$ cat src/rtl/icache_mem_responder.sv
// Instruction-fetch responder: accepts fetch pcs, issues line reads to an in-order memory port
// and returns {pc, line}, with credit-limited outstanding work and flush-driven response dropping.
package len5_pkg;
  localparam int unsigned XLEN = 32;
  localparam int unsigned ICACHE_LINE_W = 128;

  typedef struct packed {
    logic [XLEN-1:0]          pc;
    logic [ICACHE_LINE_W-1:0] line;
  } icache_out_t;
endpackage

module icache_mem_responder #(
  parameter int unsigned DEPTH  = 2,
  parameter int unsigned LINE_W = 128,
  parameter int unsigned XLEN   = len5_pkg::XLEN
) (
  input  logic                  clk_i,
  input  logic                  rst_i,
  input  logic                  flush_i,
  input  logic [XLEN-1:0]       addr_i,
  input  logic                  addr_valid_i,
  output logic                  addr_ready_o,
  output len5_pkg::icache_out_t data_o,
  output logic                  data_valid_o,
  input  logic                  data_ready_i,
  output logic                  mem_req_o,
  output logic [XLEN-1:0]       mem_addr_o,
  input  logic                  mem_gnt_i,
  input  logic                  mem_rvalid_i,
  input  logic [LINE_W-1:0]     mem_rdata_i
);

  localparam int unsigned CntW = $clog2(DEPTH + 1);
  localparam int unsigned SumW = CntW + 2;
  localparam int unsigned PtrW = (DEPTH > 1) ? $clog2(DEPTH) : 1;
  localparam int unsigned OffW = $clog2(LINE_W / 8);

  logic [XLEN-1:0]   pc_mem_q   [DEPTH];
  logic [XLEN-1:0]   resp_pc_q  [DEPTH];
  logic [LINE_W-1:0] resp_line_q[DEPTH];

  logic [PtrW-1:0] pc_wr_q, pc_wr_d, pc_rd_q, pc_rd_d;
  logic [PtrW-1:0] rs_wr_q, rs_wr_d, rs_rd_q, rs_rd_d;
  logic [CntW-1:0] inflight_q, inflight_d, buffered_q, buffered_d, drop_cnt_q, drop_cnt_d;

  logic [SumW-1:0] total;
  logic            credit, pc_push, pc_pop, rs_push, rs_pop, drop_hit, rvalid_known;

  function automatic logic [PtrW-1:0] ptr_inc(input logic [PtrW-1:0] p);
    return (p == PtrW'(DEPTH - 1)) ? '0 : p + 1'b1;
  endfunction

  assign total = SumW'(inflight_q) + SumW'(buffered_q) + SumW'(drop_cnt_q);
  assign credit = total < SumW'(DEPTH);

  assign mem_req_o    = addr_valid_i & credit & ~flush_i & ~rst_i;
  assign mem_addr_o   = {addr_i[XLEN-1:OffW], {OffW{1'b0}}};
  assign addr_ready_o = mem_req_o & mem_gnt_i;

  // Stale responses are consumed first; an rvalid with nothing outstanding is ignored.
  assign rvalid_known = mem_rvalid_i & ((drop_cnt_q != '0) | (inflight_q != '0));
  assign drop_hit     = mem_rvalid_i & (drop_cnt_q != '0);
  assign pc_push      = addr_ready_o;
  assign pc_pop       = mem_rvalid_i & (drop_cnt_q == '0) & (inflight_q != '0);
  assign rs_push      = pc_pop & ~flush_i;
  assign rs_pop       = data_valid_o & data_ready_i;

  assign data_valid_o = buffered_q != '0;
  assign data_o.pc    = resp_pc_q[rs_rd_q];
  assign data_o.line  = resp_line_q[rs_rd_q];

  always_comb begin
    pc_wr_d    = pc_push ? ptr_inc(pc_wr_q) : pc_wr_q;
    pc_rd_d    = pc_pop ? ptr_inc(pc_rd_q) : pc_rd_q;
    rs_wr_d    = rs_push ? ptr_inc(rs_wr_q) : rs_wr_q;
    rs_rd_d    = rs_pop ? ptr_inc(rs_rd_q) : rs_rd_q;
    inflight_d = inflight_q + CntW'(pc_push) - CntW'(pc_pop);
    buffered_d = buffered_q + CntW'(rs_push) - CntW'(rs_pop);
    drop_cnt_d = drop_cnt_q - CntW'(drop_hit);
    if (flush_i) begin
      pc_wr_d    = '0;
      pc_rd_d    = '0;
      rs_wr_d    = '0;
      rs_rd_d    = '0;
      inflight_d = '0;
      buffered_d = '0;
      drop_cnt_d = drop_cnt_q + inflight_q - CntW'(rvalid_known);
    end
  end

  always_ff @(posedge clk_i) begin
    if (rst_i) begin
      pc_wr_q    <= '0;
      pc_rd_q    <= '0;
      rs_wr_q    <= '0;
      rs_rd_q    <= '0;
      inflight_q <= '0;
      buffered_q <= '0;
      drop_cnt_q <= '0;
      for (int i = 0; i < int'(DEPTH); i++) begin
        pc_mem_q[i]    <= '0;
        resp_pc_q[i]   <= '0;
        resp_line_q[i] <= '0;
      end
    end else begin
      pc_wr_q    <= pc_wr_d;
      pc_rd_q    <= pc_rd_d;
      rs_wr_q    <= rs_wr_d;
      rs_rd_q    <= rs_rd_d;
      inflight_q <= inflight_d;
      buffered_q <= buffered_d;
      drop_cnt_q <= drop_cnt_d;
      if (pc_push) pc_mem_q[pc_wr_q] <= addr_i;
      if (rs_push) begin
        resp_pc_q[rs_wr_q]   <= pc_mem_q[pc_rd_q];
        resp_line_q[rs_wr_q] <= mem_rdata_i;
      end
    end
  end

  assert property (@(posedge clk_i) disable iff (rst_i)
    mem_rvalid_i |-> ((inflight_q != '0) || (drop_cnt_q != '0)));
  assert property (@(posedge clk_i) disable iff (rst_i) total <= SumW'(DEPTH));

endmodule

$ cat config.mk
export PLATFORM = ihp-sg13g2
export DESIGN_NAME = icache_mem_responder
export DESIGN_NICKNAME = d
export VERILOG_FILES = /design/src/rtl/icache_mem_responder.sv
export SDC_FILE = /design/constraint.sdc
export NUM_CORES = 1
export LEC_CHECK = 0
export BUFFER_PORTS_ARGS = -buffer_cell sg13g2_buf_2
export CAP_MARGIN = 15
export CORE_ASPECT_RATIO = 1.25
export CORE_UTILIZATION = 45
export CTS_CLUSTER_DIAMETER = 100
export DETAILED_ROUTE_END_ITERATION = 6
export PLACE_DENSITY = 0.79
export SKIP_LAST_GASP = 1
export SYNTH_ARGS = -nofsm -noshare
export SYNTH_HDL_FRONTEND = slang
export SYNTH_SLANG_ARGS = --single-unit
export TNS_END_PERCENT = 1
$ cat constraint.sdc
create_clock -name clk_i -period 3.6 [get_ports clk_i]
set_clock_uncertainty 0.1 [all_clocks]
set_input_delay 0.72 -clock clk_i [delete_from_list [all_inputs] [get_ports clk_i]]
set_output_delay 0.72 -clock clk_i [all_outputs]
set_load 0.01 [all_outputs]
[Yosys cells after proc, flatten, opt, wreduce, memory -nomap -nowiden]
Memories as Yosys holds them, arrays and structs flattened. A register that Yosys moved wholly into a read port is not among the register bits.
Cells that the tools add are included.
Cells by class
  magnitude comparators: 1
  bitwise gates (word level): 13
  add/sub/neg operators: 13
  multiplexer cells: 28
  reduce and logical (&&, ||, !) cells: 8
Operators with widths (number)
  $mux W128: 1
  $reduce_or A128 Y1: 1
  $mux W32: 2
  $reduce_or A32 Y1: 2
  $mux W1: 24
  $and A1 B1 Y1: 10
  $sub A2 B1 Y2: 4
  $reduce_bool A2 Y1: 3
  $add A1 B1 Y1 const B: 4
  $add A2 B1 Y2: 2
  $add A3 B2 Y4: 1
  $lt A4 B2 Y1 const B: 1
  $add A2 B2 Y3: 1
  $add A2 B2 Y2: 1
  $logic_not A2 Y1: 1
  $mux W2: 1
  $not A1 Y1: 2
  $reduce_or A2 Y1: 1
  $or A1 B1 Y1: 1
Storage, ports and cells
  word-level logic and storage cells: 73
  bits in registers: 10
  memories: 3
  bits in writable memories: 384
Memories
  resp_line_q: words 2, bits a word 128, read ports 1, clocked after memory_dff 1, write ports 2, RTL line 41  | logic [LINE_W-1:0] resp_line_q[DEPTH];
  pc_mem_q: words 2, bits a word 32, read ports 1, clocked after memory_dff 1, write ports 2, RTL line 39  | logic [XLEN-1:0] pc_mem_q [DEPTH];
  resp_pc_q: words 2, bits a word 32, read ports 1, clocked after memory_dff 1, write ports 2, RTL line 40  | logic [XLEN-1:0] resp_pc_q [DEPTH];

[Longest topological paths before layout]
  word-level depth: 12
  depth in mapped cells: 10
  gate-level depth less buffers: 5

[Worst setup path after synthesis]
OpenSTA, ideal clock, no wires.
  path kind: input -> output
  start: input flush_i
  end: output addr_ready_o
  setup slack: 1.424 ns
  data required time: 2.780 ns
  cell stages on the path: 6
  arrival time: 1.356 ns
  cells stage by stage: buf_8 > or2_1 > buf_4 > nor4_2 > and4_1 > buf_8
Between the ends
  longest elaborated chain between the ends: 4
Ends and longest elaborated chain
  from (decl): RTL line 20  | input logic flush_i,
  $not A1 Y1: RTL line 57  | assign mem_req_o = addr_valid_i & credit & ~flush_i & ~rst_i;
  $and A1 B1 Y1 (2 in a row): RTL line 57
  $and A1 B1 Y1: RTL line 59  | assign addr_ready_o = mem_req_o & mem_gnt_i;
  to (decl): RTL line 23  | output logic addr_ready_o,
No other way between the ends.

==> impl_results.md <==
* GR Overflow Total at 0
* Slew Viols, Final at 0
* Share of layout cells above drive strength 1 at 15.6%
* Slew @ Worst Pin at 0.362 ns
* Worst setup SP type: flop
* Mean number of vias per cell at 5.45
* Metal4 wire len at 1930 um
* Num CTS Buffers at 60
* Most common flop cell mapped by yosys: dfrbpq_1
* Post-Place Cells at between 2k and 3k
* Diodes inserted at 0
* Critical path arrival at 1.80 ns
* Final net count at about 3k
* Synthesis-to-layout area growth at 23.3%
* Hold Path Class: flop to flop
* Clk sink count at 396
* R2r worst-path depth at 11
* Relative slew slack at 85.6%
* Max-fanout violation count at 0
* Die area at ~100000 um^2
* Maximum root-to-sink buffer count at 3
* Wire length on Metal2 at 39400 um
* Fin cells at 2794
* TritonRoute pass-1 iters at 5
* Synth Area per Inst at 18.4 um^2
* Critical Path Fanout Max at 8
* # hold bufs at CTS at 0
* Crit Path Class: flop to output pin
* Ys Warns at 1
* RePlAce Congestion at 0.558
* Routed Antenna Nets at 0
* DR vias at 15.2k
* Clock slew at reported path FFs at about 0.020 ns
* Tap Cells at 0
* P_leak at 2400 nW
* Share of the synthesized area in the top cell type at 54.4%
* WL per Instance at 26.5 um
* Max IR drop VDD at 0.00383 V
* P per Cell Area at 235 nW/um^2
* CTS resizes at 0
* Clock insertion delay at the later pin of the skew report at 0.28 ns
* Half-perimeter wire length after placement at approximately 59000 um
* First-pass GRT wire length at around 110000 um
* Core area at 78000 um^2
* Die width at 287 um
* Root Driver: buf_16
* Post-Syn Instances at about 1.9k
* Synth unique cells at 33
* Max Fclk at 0.382 GHz
* Register area share after synthesis at 54.4%
* Initial Util at 45.8%
* Tcrit/Tclk final at 72.8%
* Die Y at 350 um
* Metal3 WL at 32600 um
* Util after Layout at 56.5%
* CTS tree: done
* I/O pins at 362
* Post-CTS Repair Setup Buffers at 0
* Final critical-path required period at 2.62 ns
* Most frequent cells after synthesis: 421 x nand2_1, 396 x dfrbpq_1, 258 x mux2_1, 168 x o21ai_1, 163 x nand2b_1
* Initial antenna violation count at 0
* Unrepaired setup endpoints after global routing: no
* Max-cap violation count at 0
* I/O Buffers at roughly 360
* Mapped Area at 35700 um^2
* Initial DRC Count at 826
* Count of final setup violators at 0
* WP data required at 2.78 ns
* Fin Setup TNS at 0 ns
* # rows at 82
* Total global-route track usage at 9.44%
* Largest net degree at the start of global routing at 9
* Vias in the first global route at between 15k and 20k
* H-tree depth at 3
* Cell taking the most area after synthesis: dfrbpq_1
* Synth area leaders: dfrbpq_1 54%, mux2_1 13%, nand2_1 8.6%
* Routed WL at 74000 um
* Hold depth at 2
* Number of synthesized register bits at 396
* Post-route DRC at 0
* Most frequent cell after synthesis: nand2_1
* CP endpoint kind: output pin
* Status: complete, no violations
* Final hold violations at 0
==> layout make-up <==
class | instances | area [um^2]
tie | 400 | 2900
multi-input combinational | 1349 | 13800
inverter | 4 | 21.8
clock inverter | 1 | 5.44
clock buffer | 67 | 3040
timing repair buffer | 577 | 4880
sequential | 396 | 19400
fill | 4084 | 33900
==> layer usage <==
layer / vias to the layer above / share of wire (%) / global-route usage, %
Metal5: - / 0.073 / 0
Metal4: 4 / 2.6 / 0.269
Metal3: 305 / 44 / 14.7
Metal2: 6924 / 53 / 23.6
Metal1: 8000 / - / -
==> worst paths after layout <==
check | from | slack [ns] | end
worst max register to register | inflight_q[1] | 1.46 | resp_line_q[1][56]
worst min-delay path | resp_line_q[0][9] | 0.19 | resp_line_q[0][9]
worst max-delay path | flop | 0.98 | data_o[28]
worst min register to register | resp_line_q[0][9] | 0.19 | resp_line_q[0][9]
==> logic make-up after synthesis <==
family / count (synthesis) / share of synthesized area, %
DFF: 396 / 54.4
other: 2 / 0.0407
buffers and inverters: 194 / 7.02
muxes: 258 / 13.1
xor gates and xnor gates: 6 / 0.244
AOI/OAI and AO/OA: 307 / 7.84
and+or+nand+nor: 778 / 17.4
==> flip-flops by register name, summed over array words and instances, names as in the netlist, 2 cells and up, named ones only <==
| name | count |
|---|---|
| buffered_q | 2 |
| drop_cnt_q | 2 |
| inflight_q | 2 |
| pc_mem_q | 64 |
| resp_line_q | 256 |
| resp_pc_q | 64 |
==> placed cells by master, fill, tap and decap left out, types with 4 or more instances in the layout <==
cell	netlist	layout
nand2_1	421	421
inv_1	4	5
buf_16	3	67
nor2b_1	68	68
nor2_1	76	76
buf_1	100	212
o21ai_1	168	168
dfrbpq_1	396	396
tielo	1	4
mux2_1	258	258
nor3_1	34	34
a21oi_1	134	134
xnor2_1	4	4
buf_2	16	363
tiehi	1	396
nand2b_1	163	163
==> power breakdown <==
group	internal [mW]	total (mW)	switching, mW
combinational	0.123	0.292	0.169
sequential	5.99	5.99	0.00625
clock	2.70	4.05	1.35
==> worst max-delay path: stages, from the launching register on <==
cell and delay [ns]:
dfrbpq_1 0.33, buf_1 0.31, buf_1 0.28, buf_1 0.26, mux2_1 0.23, buf_2 0.09
==> metrics by stage <==
step	power [mW]	hold WS [ns]	instance area (um^2)	setup WS [ns]
finish	10.3	0.195	44000	0.980
detailed placement	6.32	0.189	41000	0.924
floorplan	6.20	0.177	38600	1.42
CTS	10.3	0.195	44000	0.842
global route	10.5	0.209	44000	0.746
global placement	6.32	0.184	41000	0.975
Note: power is estimated with default switching activity, not from simulation.
